File: src/rtl/amm_regfile_bridge.sv
// Avalon-MM slave front-end for the byte-enabled CSR file: registered write strobe, timed reads.
// Define AMM_RF_BRIDGE_ERR_EN to add address range checking and the amm_response_o port.
module amm_regfile_bridge #(
  parameter int unsigned ADDR_W        = 7,
  parameter int unsigned DATA_W        = 32,
  parameter int unsigned BE_W          = (DATA_W + 7) / 8,
  parameter int unsigned RD_LAT        = 1,
  parameter int unsigned CTRL_CNT      = 32,
  parameter int unsigned STAT_CNT      = 32,
  parameter int unsigned SEL_SR_BY_MSB = 1
) (
  input  logic              clk_i,
  input  logic              rst_i,
  input  logic [ADDR_W-1:0] amm_address_i,
  input  logic              amm_read_i,
  input  logic              amm_write_i,
  input  logic [DATA_W-1:0] amm_writedata_i,
  input  logic [BE_W-1:0]   amm_byteenable_i,
  output logic              amm_waitrequest_o,
  output logic [DATA_W-1:0] amm_readdata_o,
  output logic              amm_readdatavalid_o,
  output logic              rf_wren_o,
  output logic [ADDR_W-1:0] rf_addr_o,
  output logic [DATA_W-1:0] rf_data_o,
  output logic [BE_W-1:0]   rf_be_o,
`ifdef AMM_RF_BRIDGE_ERR_EN
  output logic [1:0]        amm_response_o,
`endif
  input  logic [DATA_W-1:0] rf_data_i
);

  typedef enum logic [1:0] {StInit, StIdle, StRdWait} state_e;

  state_e            state_q, state_d;
  logic [2:0]        cnt_q, cnt_d;
  logic              err_q, err_d;
  logic              wait_q, wait_d;
  logic              wren_q, wren_d;
  logic [ADDR_W-1:0] addr_q, addr_d;
  logic [DATA_W-1:0] wdata_q, wdata_d;
  logic [BE_W-1:0]   be_q, be_d;
  logic              rvalid_q, rvalid_d;
  logic [DATA_W-1:0] rdata_q, rdata_d;
  logic              addr_ok;

`ifdef AMM_RF_BRIDGE_ERR_EN
  logic [1:0] resp_q, resp_d;

  // Same decode as the register file: MSB selects the status bank, or a flat range.
  always_comb begin
    if (SEL_SR_BY_MSB != 0) begin
      if (amm_address_i[ADDR_W-1]) addr_ok = 32'(amm_address_i[ADDR_W-2:0]) < STAT_CNT;
      else                         addr_ok = 32'(amm_address_i[ADDR_W-2:0]) < CTRL_CNT;
    end else begin
      addr_ok = 32'(amm_address_i) < (CTRL_CNT + STAT_CNT);
    end
  end
`else
  assign addr_ok = 1'b1;
`endif

  always_comb begin
    state_d  = state_q;
    cnt_d    = cnt_q;
    err_d    = err_q;
    wren_d   = 1'b0;
    addr_d   = addr_q;
    wdata_d  = wdata_q;
    be_d     = be_q;
    rvalid_d = 1'b0;
    rdata_d  = rdata_q;
`ifdef AMM_RF_BRIDGE_ERR_EN
    resp_d   = 2'b00;
`endif
    unique case (state_q)
      StInit: state_d = StIdle;
      StIdle: begin
        // Write wins when both strobes are set; the read is dropped.
        if (amm_write_i) begin
          addr_d  = amm_address_i;
          wdata_d = amm_writedata_i;
          be_d    = amm_byteenable_i;
          wren_d  = addr_ok;
        end else if (amm_read_i) begin
          addr_d  = amm_address_i;
          cnt_d   = 3'(RD_LAT);
          err_d   = !addr_ok;
          state_d = StRdWait;
        end
      end
      StRdWait: begin
        if (cnt_q == 3'd1) begin
          rvalid_d = 1'b1;
          rdata_d  = err_q ? '0 : rf_data_i;
`ifdef AMM_RF_BRIDGE_ERR_EN
          resp_d   = err_q ? 2'b10 : 2'b00;
`endif
          state_d  = StIdle;
        end else begin
          cnt_d = cnt_q - 3'd1;
        end
      end
      default: state_d = StInit;
    endcase
    wait_d = (state_d != StIdle);
  end

  always_ff @(posedge clk_i or posedge rst_i) begin
    if (rst_i) begin
      state_q  <= StInit;
      cnt_q    <= '0;
      err_q    <= 1'b0;
      wait_q   <= 1'b1;
      wren_q   <= 1'b0;
      addr_q   <= '0;
      wdata_q  <= '0;
      be_q     <= '0;
      rvalid_q <= 1'b0;
      rdata_q  <= '0;
    end else begin
      state_q  <= state_d;
      cnt_q    <= cnt_d;
      err_q    <= err_d;
      wait_q   <= wait_d;
      wren_q   <= wren_d;
      addr_q   <= addr_d;
      wdata_q  <= wdata_d;
      be_q     <= be_d;
      rvalid_q <= rvalid_d;
      rdata_q  <= rdata_d;
    end
  end

`ifdef AMM_RF_BRIDGE_ERR_EN
  always_ff @(posedge clk_i or posedge rst_i) begin
    if (rst_i) resp_q <= 2'b00;
    else       resp_q <= resp_d;
  end
  assign amm_response_o = resp_q;
`endif

  assign amm_waitrequest_o   = wait_q;
  assign amm_readdata_o      = rdata_q;
  assign amm_readdatavalid_o = rvalid_q;
  assign rf_wren_o           = wren_q;
  assign rf_addr_o           = addr_q;
  assign rf_data_o           = wdata_q;
  assign rf_be_o             = be_q;

endmodule

File: config.mk
export PLATFORM = asap7
export DESIGN_NAME = amm_regfile_bridge
export DESIGN_NICKNAME = d
export VERILOG_FILES = /design/src/rtl/amm_regfile_bridge.sv
export SDC_FILE = /design/constraint.sdc
export NUM_CORES = 1
export LEC_CHECK = 0
export BUFFER_PORTS_ARGS = -buffer_cell BUFx2_ASAP7_75t_R
export CORE_ASPECT_RATIO = 1.2
export CORE_MARGIN = 0.75
export CORE_UTILIZATION = 45
export CORNER = WC
export CTS_CLUSTER_DIAMETER = 50
export DETAILED_ROUTE_END_ITERATION = 16
export PLACE_DENSITY = 0.71
export SLEW_MARGIN = 10
export SYNTH_ARGS = -nofsm -noshare
export SYNTH_HDL_FRONTEND = slang
export SYNTH_SLANG_ARGS = --single-unit
File: constraint.sdc
# times in ps, capacitances in fF
create_clock -name clk_i -period 850 [get_ports clk_i]
set_input_delay 170 -clock clk_i [delete_from_list [all_inputs] [get_ports clk_i]]
set_output_delay 170 -clock clk_i [all_outputs]
set_load 5 [all_outputs]
* Yosys cells after proc, flatten, opt, wreduce, memory -nomap -nowiden
Cells that the tools add are included. Widths: inputs -> output; s select.
Storage, ports and cells: output and inout bits 78, flip-flop bits (word level) 83, logic and storage cells 38, input port bits 79
Cells by class: muxes and demuxes 14, $add $sub $neg 1, reductions and logical operators 7, equality and inequality tests 7
Operator list (number):
- $mux 7 | 2
- $mux 3 | 3
- $mux 2 | 3
- $ne 2x2->1 const B | 3
- $pmux 2 s3 | 1
- $pmux 3 s2 | 1
- $reduce_and 2->1 | 3
- $mux 1 | 4
- $reduce_and 4->1 | 1
- $reduce_bool 2->1 | 2
- $eq 3x1->1 const B | 1
- $sub 3x1->3 const B | 1
- $eq 2x1->1 const B | 1
- $eq 2x2->1 const B | 1
- $logic_not 2->1 | 1
- $ne 2x1->1 const B | 1

* Longest topological paths before layout
Gate-level depths: netlist of run 1.
depth in word-level cells 4, mapped depth 6, depth with buffers taken out 4

* Worst setup path after synthesis of run 1
No wires, ideal clock.
path type input port to flip-flop, from input amm_write_i, to register be_q[0], in the netlist rf_be_o[0], required time 815.4 ps, buffers on the path 2, cell stages on the path 6, setup time 34.6 ps, setup slack 448.1 ps, data arrival time 367.3 ps, cell sequence INVx1 > OR3x1 > BUFx3 > INVx3 > BUFx2 > OA21x2
On the way: longest elaborated chain between the ends 1
RTL lines:
- from (decl) | line 16 | input logic amm_write_i,
- $reduce_and 2->1 (no source line)
- to (signal assigned) | line 117 | be_q <= '0;
- to (signal assigned) | line 128 | be_q <= be_d;
- to (decl) | line 41 | logic [BE_W-1:0] be_q, be_d;
No other way between the ends. A chain may end at the register's enable or synchronous reset.

* Worst setup path in the final report of run 1
from register state_q[0], to register rdata_q[20], in the netlist amm_readdata_o[20]
On the way: longest elaborated chain between the ends 2
RTL lines:
- from (decl) | line 34 | state_e state_q, state_d;
- from (signal assigned) | line 110 | state_q <= StInit;
- from (signal assigned) | line 121 | state_q <= state_d;
- $eq 2x2->1 | line 75 | unique case (state_q)
- $reduce_and 2->1 (no source line)
- to (signal assigned) | line 130 | rdata_q <= rdata_d;
- to (decl) | line 43 | logic [DATA_W-1:0] rdata_q, rdata_d;
No other way between the ends.

==> summary.txt, run 1 <==
Logic synthesis
  • Syn_area_per_cell: 0.1496 um2
  • Unique cell type count in the Yosys netlist: 23
  • Ys async rst share: 100.0%
  • Ys Warns: 1
  • Seq/Total Area, Yosys: 58.93%
  • Post-Synthesis Cells: between 300 and 400
  • Cell taking the most area after synthesis: DFFASRHQNx1
  • Synth cell count leaders: DFFASRHQNx1 (83), INVx1 (83), OA21x2 (76), OR2x2 (68), NAND2x1 (9)
  • Synth area leaders: DFFASRHQNx1 (59%), OA21x2 (15%), OR2x2 (11%)
  • Seq cells post-synth: 83
  • Top-area cell type share of the netlist area: between 50% and 60%
  • Ys flop type: DFFASRHQNx1
  • Cell Area, Synth: approximately 53 um2

Cells and area
  • Syn-to-layout area delta: 33.26%
  • Fin area: 71.15 um2
  • Antenna diodes: 0
  • Final net count: between 600 and 700
  • Sequential cell area: around 31 um2
  • Fill cells: roughly 660
  • Area of the multi-input gates: around 16 um2
  • Share of cells above drive strength 1: a little over half

Clock tree
  • Clock Root Buffer: BUFx4
  • Post-cts repair resize count: 0
  • Hold Buf Count CTS: 0
  • Clk slew on worst S/H paths: between 30 and 40 ps
  • Clock sinks: a little over 80
  • Post-CTS Setup Bufs: 0
  • TritonCTS clock tree: done
  • Worst-case clock buffer depth: 2
  • Num CTS Buffers: 9
  • H-tree depth: 3
  • Worst-Skew Late Latency: between 90 and 100 ps

Critical path
  • Worst EP arrival: approximately 570 ps
  • CP Launch Type: flop
  • Worst setup path category: reg2reg
  • Crit-path max FO: 34
  • CP Capture Type: flop
  • Required time of the worst setup path: slightly above 900 ps

Status
  • Status: complete, no violations

Route
  • First drt pass iteration count: 4
  • Via count: ~3800
  • DRT antenna net count: 0
  • Starting DRT DRC Count: between 40 and 50
  • Via density per instance: roughly 5.6
  • Wire length per cell: between 1.5 and 2 um
  • Final wirelength: around 1100 um
  • # DRC: 0

Timing
  • Slew headroom: a little under a quarter
  • Post-Route Setup TNS: 0 ps
  • Max-slew violations: 0
  • Period utilization: 60.46%
  • RSZ-0062 raised after global routing: false
  • Fmax: 1.946 GHz
  • Worst-margin pin slew: 244.1 ps
  • Clock skew: around 7.5 ps
  • Fin crit period: approximately 510 ps
  • Fin. Hold Viols: 0
  • Final Setup Violations: 0

Floorplan
  • Row cnt: 43
  • Initial core utilization: between 40% and 50%
  • # IOs: about 160
  • Core Region: about 120 um2
  • Die height: ~13 um
  • Die area: roughly 150 um2
  • Die X: around 11 um

Global routing
  • Grt total ovfl: 0
  • Largest net degree at the start of global routing: 51
  • First-pass GRT wire length: around 1800 um
  • Vias in the first global route: roughly 3800
  • GRT Resource Usage Total: 8.758%

Placement
  • Hpwl dp: roughly 800 um
  • Placed Area: around 70 um2
  • IO Port Bufs: 156
  • Placer's final routability congestion estimate: roughly 0.57

Job
  • Max Cap Viol: 0

Pwr
  • Pwr Density: 5375 nW/um2
  • Lkg Pwr: ~0.66 uW
  • VDD IR-drop max: roughly 2900 uV

Min path
  • Worst hold path type: reg2reg
[stage by stage]
step	setup slack (ps)	total power, uW	hold slack, ps	instances	util, %
after floorplan	173.3	282.9	94.54	439	-
after global placement	299.1	329.4	98.79	668	60.21
after detailed placement	292.1	330.4	99.38	668	60.21
after CTS	333.9	385.0	100.6	683	61.68
after global routing	316.3	395.5	103.7	683	61.68
final	336.1	382.4	99.75	683	61.68
[area by class of cell]
class	instances	area share, %
repair buffers	158	16.21
clock buffers	14	2.275
flip-flops and latches	83	44.22
tie cells	83	5.102
well taps	86	3.525
inverters	87	5.512
multi-input cells	171	23.05
clock inverters	1	0.1025
[sequential cells by signal, indices dropped and copies added (netlist names)]
signal               cells
rf_wren_o                1
amm_readdatavalid_o      1
state_q                  2
amm_readdata_o          32
rf_addr_o                7
cnt_q                    3
amm_waitrequest_o        1
rf_be_o                  4
rf_data_o               32
[cells in the final DEF, fill, tap and decap left out]
master,Yosys,final
BUFx10,0,1
INVx3,2,4
DFFASRHQNx1,83,83
OR4x2,1,1
BUFx2,5,159
BUFx3,3,1
OA22x2,1,1
TIEHIx1,1,83
AOI21x1,1,1
OAI21x1,1,1
OAI22x1,1,1
BUFx8,0,2
INVx2,2,2
BUFx4,0,9
NAND2x2,1,1
INVx1,83,82
XNOR2x2,1,1
AND3x1,4,4
AO21x1,3,3
NOR2x1,2,2
OA21x2,76,76
OR3x1,2,2
OR2x2,68,68
NAND2x1,9,9
[worst paths after layout]
| kind | end | slack (ps) | cells after the start | start |
|---|---|---|---|---|
| worst max-delay path | amm_readdata_o[20]$_DFFE_PP0P_ | 336 | 4 | state_q[0]$_DFF_PP0_ |
| worst min-delay path | cnt_q[1]$_DFFE_PP0P_ | 100 | 1 | cnt_q[1]$_DFFE_PP0P_ |
| worst max register to register | amm_readdata_o[20]$_DFFE_PP0P_ | 336 | 4 | state_q[0]$_DFF_PP0_ |
| worst min register to register | cnt_q[1]$_DFFE_PP0P_ | 100 | 1 | cnt_q[1]$_DFFE_PP0P_ |
| max in group asynchronous | rf_data_o[9]$_DFFE_PP0P_ | 530 | 3 | rst_i |
| min in group asynchronous | rf_data_o[27]$_DFFE_PP0P_ | 125 | 2 | rst_i |
[routing by layer]
layer  wire [um]  global-route usage [%]
M4           116                   3.381
M7             0                       0
M3           493                   16.55
M2           393                   19.31
M5            78                   4.209
M6             0                       0
[where the power goes]
part / switching (uW) / internal (uW) / total, uW
Clock: 27.8 / 27.1 / 55.0
Sequential: 10.9 / 135 / 147
Combinational: 109 / 71.7 / 181
[worst max-delay path: stages (launching register included)]
cell,delay (ps)
DFFASRHQNx1,136
INVx2,28
OR4x2,143
INVx3,109
OA21x2,59
[cells by family after synthesis]
| group | synth area share [%] |
|---|---|
| flops | 58.93 |
| buf+inv | 10.27 |
| simple gates | 14.42 |
| other cells | 0.08192 |
| compound gates | 16.00 |
| xor+xnor | 0.3004 |
No activity file was read; power rests on OpenSTA's default activity.
==> inputs of run 2 (changes only) <==
Settings changed: ABC_AREA set to 1, PLACE_DENSITY 0.71 to 0.7.
Clock period 850 ps to 490 ps, I/O delays scaled along.
==> run 2 against run 1 <==
  * Synthesized cell count is 13% higher
  * Clock-buffer cell count is 1 lower
  * Sequential share of layout area is 2.5 points lower
  * Sequential power is 86% higher
  * Critical endpoint is now amm_readdata_o[22]$_DFFE_PP0P_
==> summary.txt, run 2 <==
Status
  • Status: complete, no violations

Clock tree
  • Num CTS Buffers: 9 (unchanged)
  • Clock sinks: 83 (unchanged)
  • Post-cts repair resize count: 0 (unchanged)
  • Worst-Skew Late Latency: 92 ps (about the same)
  • Clock Root Buffer: BUFx4
  • Worst-case clock buffer depth: 2 (unchanged)
  • H-tree depth: 3 (unchanged)
  • Hold Buf Count CTS: 0 (unchanged)
  • Clk slew on worst S/H paths: 37 ps (about the same)
  • TritonCTS clock tree: done
  • Post-CTS Setup Bufs: 0 (unchanged)

Logic synthesis
  • Top-area cell type share of the netlist area: 54.40% (-4.5 points)
  • Unique cell type count in the Yosys netlist: 25 (+8.7%)
  • Ys flop type: DFFASRHQNx1
  • Ys Warns: 1 (unchanged)
  • Post-Synthesis Cells: 402 (+13%)
  • Count leader, synth: INVx1
  • Cell taking the most area after synthesis: DFFASRHQNx1
  • Seq cells post-synth: 83 (unchanged)
  • Cell Area, Synth: 57.84 um2 (+8.3%)
  • Ys async rst share: 100.0% (unchanged)
  • Syn_area_per_cell: 0.1439 um2 (-3.8%)
  • Synth cell count leaders: INVx1 (117), DFFASRHQNx1 (83), OAI21x1 (48), NOR2x1 (39), NAND2x1 (29)
  • Synth area leaders: DFFASRHQNx1 (54%), OAI21x1 (9.7%), INVx1 (8.8%)
  • Seq/Total Area, Yosys: 54.40% (-4.5 points)

Critical path
  • Crit-path cells: INVx3 > NOR2x2 > NAND2x2 > BUFx6f > NAND2x1 > OAI21x1
  • CP max stage cell: DFFASRHQNx1
  • Worst EP arrival: 460 ps (-114 ps)
  • CP Capture Type: flop
  • Required time of the worst setup path: 548 ps (-361 ps)
  • CP Launch Type: flop
  • Worst setup path category: reg2reg
  • Crit-path max FO: 48 (+41%)
  • CP peak stage delay: 123 ps (-21 ps)

Route
  • Final wirelength: 1049 um (-3.0%)
  • Wire length per cell: 1.423 um (-10%)
  • Via density per instance: 5.429 (-3.4%)
  • Starting DRT DRC Count: 110 (+130%)
  • Wire length on M2: 373 um (-5.1%)
  • First drt pass iteration count: 4 (unchanged)
  • # DRC: 0 (unchanged)
  • Via count: 4001 (+4.2%)
  • DRT antenna net count: 0 (unchanged)
  • WL M3: 488 um (-1.0%)
  • M4 routed WL: 129 um (+11%)

Global routing
  • Grt total ovfl: 0 (unchanged)
  • First-pass GRT wire length: 1730 um (-1.7%)
  • Vias in the first global route: 3952 (+3.3%)
  • Largest net degree at the start of global routing: 49 (-3.9%)
  • GRT Resource Usage Total: 8.083% (-0.68 points)

Floorplan
  • Die X: 11.85 um (+3.5%)
  • Die height: 13.92 um (+3.6%)
  • Core Region: 125.3 um2 (+8.6%)
  • Initial core utilization: 46.15% (-0.13 points)
  • # IOs: 157 (unchanged)
  • Die area: 164.9 um2 (+7.3%)
  • Row cnt: 45 (+4.7%)

Cells and area
  • Share of cells above drive strength 1: 33.54% (-21 points)
  • Antenna diodes: 0 (unchanged)
  • Most common cell after layout, fill and taps aside: BUFx2
  • Fin area: 75.35 um2 (+5.9%)
  • Final net count: 721 (+7.3%)
  • Sequential cell area: 31.46 um2 (unchanged)
  • Syn-to-layout area delta: 30.27%
  • Area of the multi-input gates: 17.96 um2 (+9.5%)
  • Most frequent cells in the layout: BUFx2 (160), INVx1 (116), DFFASRHQNx1 (83), TIEHIx1 (83), OAI21x1 (48)
  • Fill cells: 695 (+5.9%)

Timing
  • Fin crit period: 401.4 ps (-112.5 ps)
  • Fmax: 2.491 GHz (+28%)
  • Final Setup Violations: 0 (unchanged)
  • Post-Route Setup TNS: 0 ps (unchanged)
  • Min Hold Slack: 26.44 ps (-73.30 ps)
  • Worst-margin pin slew: 194.3 ps (-49.80 ps)
  • Max-slew violations: 0 (unchanged)
  • Clock skew: 6.764 ps (-0.7686 ps)
  • RSZ-0062 raised after global routing: false
  • Slew headroom: 39.27% (+16 points)
  • Fin. Hold Viols: 0 (unchanged)
  • Period utilization: 81.92% (+21 points)

Placement
  • Placer's final routability congestion estimate: 0.5401 (-5.8%)
  • Placed Area: 73.64 um2 (+6.0%)
  • IO Port Bufs: 156 (unchanged)
  • Hpwl dp: 826.9 um (+3.5%)

Min path
  • Worst hold path type: in2reg

Pwr
  • Lkg Pwr: 0.6416 uW (-2.8%)
  • Pwr Density: 9988 nW/um2 (+86%)
  • VDD IR-drop max: 3242 uV (+12%)

Job
  • Max Cap Viol: 0 (unchanged)
## run 2: report_power, final
part	switching, uW	total, uW	internal [uW]
registers	33.6	273	240
clock network	52.3	96.8	44.5
logic	244	382	138
## run 2: kinds of logic after synthesis
| logic type | share of synthesized area [%] |
|---|---|
| and+or+nand+nor | 15.02 |
| AOI/OAI and AO/OA | 15.75 |
| DFF | 54.40 |
| other | 0.07562 |
| xor gates and xnor gates | 0.2773 |
| buffers and inverters | 14.47 |
## run 2: worst paths after layout
kind | depth (start not counted) | slack, ps | to | start
worst max-delay path | 6 | 89 | amm_readdata_o[22]$_DFFE_PP0P_ | state_q[0]$_DFF_PP0_
worst min-delay path | 3 | 26 | rf_addr_o[6]$_DFFE_PP0P_ | amm_address_i[6]
worst max register to register | 6 | 89 | amm_readdata_o[22]$_DFFE_PP0P_ | state_q[0]$_DFF_PP0_
worst min register to register | 3 | 94 | rf_addr_o[0]$_DFFE_PP0P_ | rf_addr_o[0]$_DFFE_PP0P_
max in group asynchronous | 3 | 301 | rf_data_o[20]$_DFFE_PP0P_ | rst_i
min in group asynchronous | 2 | 42 | rf_data_o[9]$_DFFE_PP0P_ | rst_i
## run 2: final cells by class
type | count | share of cell area, %
sequential | 83 | 41.76
multi-input combinational | 175 | 23.84
timing repair buffer | 164 | 16.29
inverter | 126 | 7.546
tie | 83 | 4.818
tap | 90 | 3.483
clock buffer | 13 | 1.954
clock inverter | 3 | 0.3096
## run 2: critical path, delay by kind of cell (launching register included)
kind	cells	cell delay [ps]
flip-flops	1	123
AND/OR/NAND/NOR	3	100
buffers and inverters	2	98
AO/OA/AOI/OAI	1	18
## run 2: layer usage
layer | vias up | global-route usage [%] | part of all wire, %
M5 | 0 | 3.465 | 5.5
M1 | 1555 | - | -
M7 | - | 0 | 0
M4 | 81 | 3.347 | 12
M6 | 0 | 0 | 0
M3 | 261 | 15.28 | 47
M2 | 2104 | 17.95 | 36
## run 2: per-stage QoR
stage | power [uW] | worst slack, ps | utilization [%] | std cells
final | 752.6 | 88.60 | 60.13 | 737
after detailed placement | 663.0 | 98.54 | 58.77 | 721
after global placement | 658.0 | 106.8 | 58.77 | 721
after global routing | 780.5 | 75.27 | 60.13 | 737
after CTS | 758.2 | 97.18 | 60.13 | 737
after floorplan | 576.6 | 137.7 | - | 484
==> inputs of run 3 (changes only) <==
Settings changed: PLACE_DENSITY 0.7 to 0.73.
Clock period 490 ps to 350 ps, I/O delays scaled along.
==> run 3 against run 2 <==
  * Combinational power increased by 46%
  * Via count up 6.3%
  * Flip-flop and latch count did not move
  * Routed wire length increased by 4.4%
  * Worst setup slack worse by 74 ps
  * Critical path type unchanged
  * Critical endpoint is now amm_waitrequest_o$_DFF_PP1_
  * Critical path depth down 1
  * Die area unchanged
  * First-iteration DRC count shrank 19%
  * Register-to-register slack worse by 74 ps
  * Fmax increased by 20%
==> summary.txt, run 3 (same netlist as run 2, synthesis figures left out) <==
Timing
  • Post-Route Setup TNS: 0 ps (unchanged)
  • Period utilization: 95.75% (+14 points)
  • Fin crit period: 335.1 ps (-66.26 ps)
  • Fin. Hold Viols: 0 (unchanged)
  • Slew headroom: 54.97% (+16 points)
  • Fmax: 2.984 GHz (+20%)
  • Worst-margin pin slew: 144.1 ps (-50.21 ps)
  • Min Hold Slack: 7.127 ps (-19.32 ps)
  • Clock skew: 6.070 ps (-0.6941 ps)
  • Final worst slack: 14.86 ps (-73.74 ps)
  • Max-slew violations: 0 (unchanged)
  • RSZ-0062 raised after global routing: false
  • Final Setup Violations: 0 (unchanged)

Global routing
  • Largest net degree at the start of global routing: 38 (-22%)
  • Grt total ovfl: 0 (unchanged)
  • GRT Resource Usage Total: 8.326% (+0.24 points)
  • First-pass GRT wire length: 1800 um (+4.0%)
  • Vias in the first global route: 4217 (+6.7%)

Placement
  • Hpwl dp: 825.6 um (-0.16%)
  • Place WS: 10.79 ps (-87.74 ps)
  • IO Port Bufs: 156 (unchanged)
  • Placer's final routability congestion estimate: 0.5269 (-2.4%)

Clock tree
  • TritonCTS clock tree: done
  • Clock sinks: 83 (unchanged)
  • Worst-Skew Late Latency: 91 ps (about the same)
  • Num CTS Buffers: 9 (unchanged)
  • H-tree depth: 3 (unchanged)
  • Clk slew on worst S/H paths: 37 ps (about the same)
  • Worst-case clock buffer depth: 2 (unchanged)
  • Clock Root Buffer: BUFx4

Critical path
  • Crit path max-delay family: flip-flops
  • CP Launch Type: flop
  • Worst EP arrival: 398 ps (-62 ps)
  • Worst setup path category: reg2reg
  • Critical path buffer and inverter count: 1 (-1)
  • CP peak stage delay: 110 ps (-12 ps)
  • CP max stage cell: DFFASRHQNx1
  • Required time of the worst setup path: 413 ps (-135 ps)
  • CP most frequent cell: NAND2x2
  • Crit-path cells: NAND2x2 > NOR2x1 > NAND2x2 > BUFx10 > OA21x2
  • CP Capture Type: flop
  • Crit-path max FO: 18 (-63%)

Cells and area
  • Fill cells: 637 (-8.3%)
  • Most common cell after layout, fill and taps aside: BUFx2
  • Util after Layout: 64.92% (+4.8 points)
  • Share of cells above drive strength 1: 40.53% (+7.0 points)
  • Syn-to-layout area delta: 40.66%
  • Antenna diodes: 0 (unchanged)
  • Most frequent cells in the layout: BUFx2 (231), INVx1 (116), DFFASRHQNx1 (83), TIEHIx1 (83), OAI21x1 (48)
  • Final net count: 797 (+11%)

Floorplan
  • # IOs: 157 (unchanged)
  • Initial core utilization: 46.15% (unchanged)
  • Die height: 13.92 um (unchanged)
  • Die area: 164.9 um2 (unchanged)
  • Core Region: 125.3 um2 (unchanged)
  • Die X: 11.85 um (unchanged)
  • Row cnt: 45 (unchanged)

Route
  • # DRC: 0 (unchanged)
  • Via count: 4255 (+6.3%)
  • Wire length per cell: 1.347 um (-5.4%)
  • Final wirelength: 1095 um (+4.4%)
  • First drt pass iteration count: 3 (-1)
  • DRT antenna net count: 0 (unchanged)
  • Via density per instance: 5.234 (-3.6%)
  • Starting DRT DRC Count: 89 (-19%)

Status
  • Status: complete, no violations

Min path
  • Worst hold path type: in2reg

Pwr
  • Lkg Pwr: 0.7338 uW (+14%)
  • Pwr Density: 13110 nW/um2 (+31%)
  • VDD IR-drop max: 5042 uV (+56%)

Job
  • Max Cap Viol: 0 (unchanged)
-- run 3: changes by cell type in the layout (fill, tap and decap cells not counted), sizes merged --
cell / before / now
BUF: 177 / 251
INV: 129 / 131
-- run 3: layer usage --
layer / routed length, um / vias up / GRT usage [%] / share of wire (%)
M7: 0 / - / 0 / 0
M6: 0 / 0 / 0 / 0
M5: 45 / 0 / 2.916 / 4.1
M4: 137 / 73 / 3.818 / 13
M3: 542 / 275 / 16.61 / 49
M2: 370 / 2200 / 17.64 / 34
M1: - / 1707 / - / -
-- run 3: power by group --
group	leakage [uW]	switching, uW	internal, uW
Combinational	0.511	351	207
Sequential	0.196	43.4	335
Clock	0.0271	74.4	53.7
-- run 3: tightest hold or removal path, delay by kind of cell --
| kind | cells | cell delay [ps] |
|---|---|---|
| compound gates | 1 | 14 |
| buf+inv | 2 | 41 |
-- run 3: final timing paths --
check / startpoint / endpoint / slack [ps] / depth (start not counted)
min in group asynchronous: rst_i / rf_data_o[13]$_DFFE_PP0P_ / 26 / 3
max in group asynchronous: rst_i / rf_data_o[27]$_DFFE_PP0P_ / 198 / 4
hold / removal: rf_data_i[24] / amm_readdata_o[24]$_DFFE_PP0P_ / 7 / 3
hold reg to reg: rf_addr_o[0]$_DFFE_PP0P_ / rf_addr_o[0]$_DFFE_PP0P_ / 94 / 3
setup / recovery: cnt_q[2]$_DFFE_PP0P_ / amm_waitrequest_o$_DFF_PP1_ / 15 / 5
setup reg to reg: cnt_q[2]$_DFFE_PP0P_ / amm_waitrequest_o$_DFF_PP1_ / 15 / 5
-- run 3: metrics by stage --
stage,power (uW),cell area (um2),cells
2_1_floorplan,807.1,61.44,484
3_3_place_gp,928.5,74.80,731
3_5_place_dp,935.6,74.80,731
4_1_cts,1071,79.85,794
5_1_grt,1107,81.36,813
6_report,1066,81.36,813
-- run 3: final cells by class --
class,count,area [um2],share of cell area [%]
sequential,83,31.46,38.67
timing repair buffer,240,18.34,22.54
multi-input combinational,175,17.96,22.08
inverter,126,5.701,7.007
tie,83,3.630,4.462
tap,90,2.624,3.226
clock buffer,11,1.196,1.470
clock inverter,5,0.4374,0.5376
-- run 3: timing repair --
item / 4_1_cts / 5_1_grt
endpoints found under the setup margin: 0 / 13
setup buffers: 0 / 1
gates resized for setup: 0 / 2
hold buffers: 47 / 18
endpoints found under the hold margin: 48 / 18
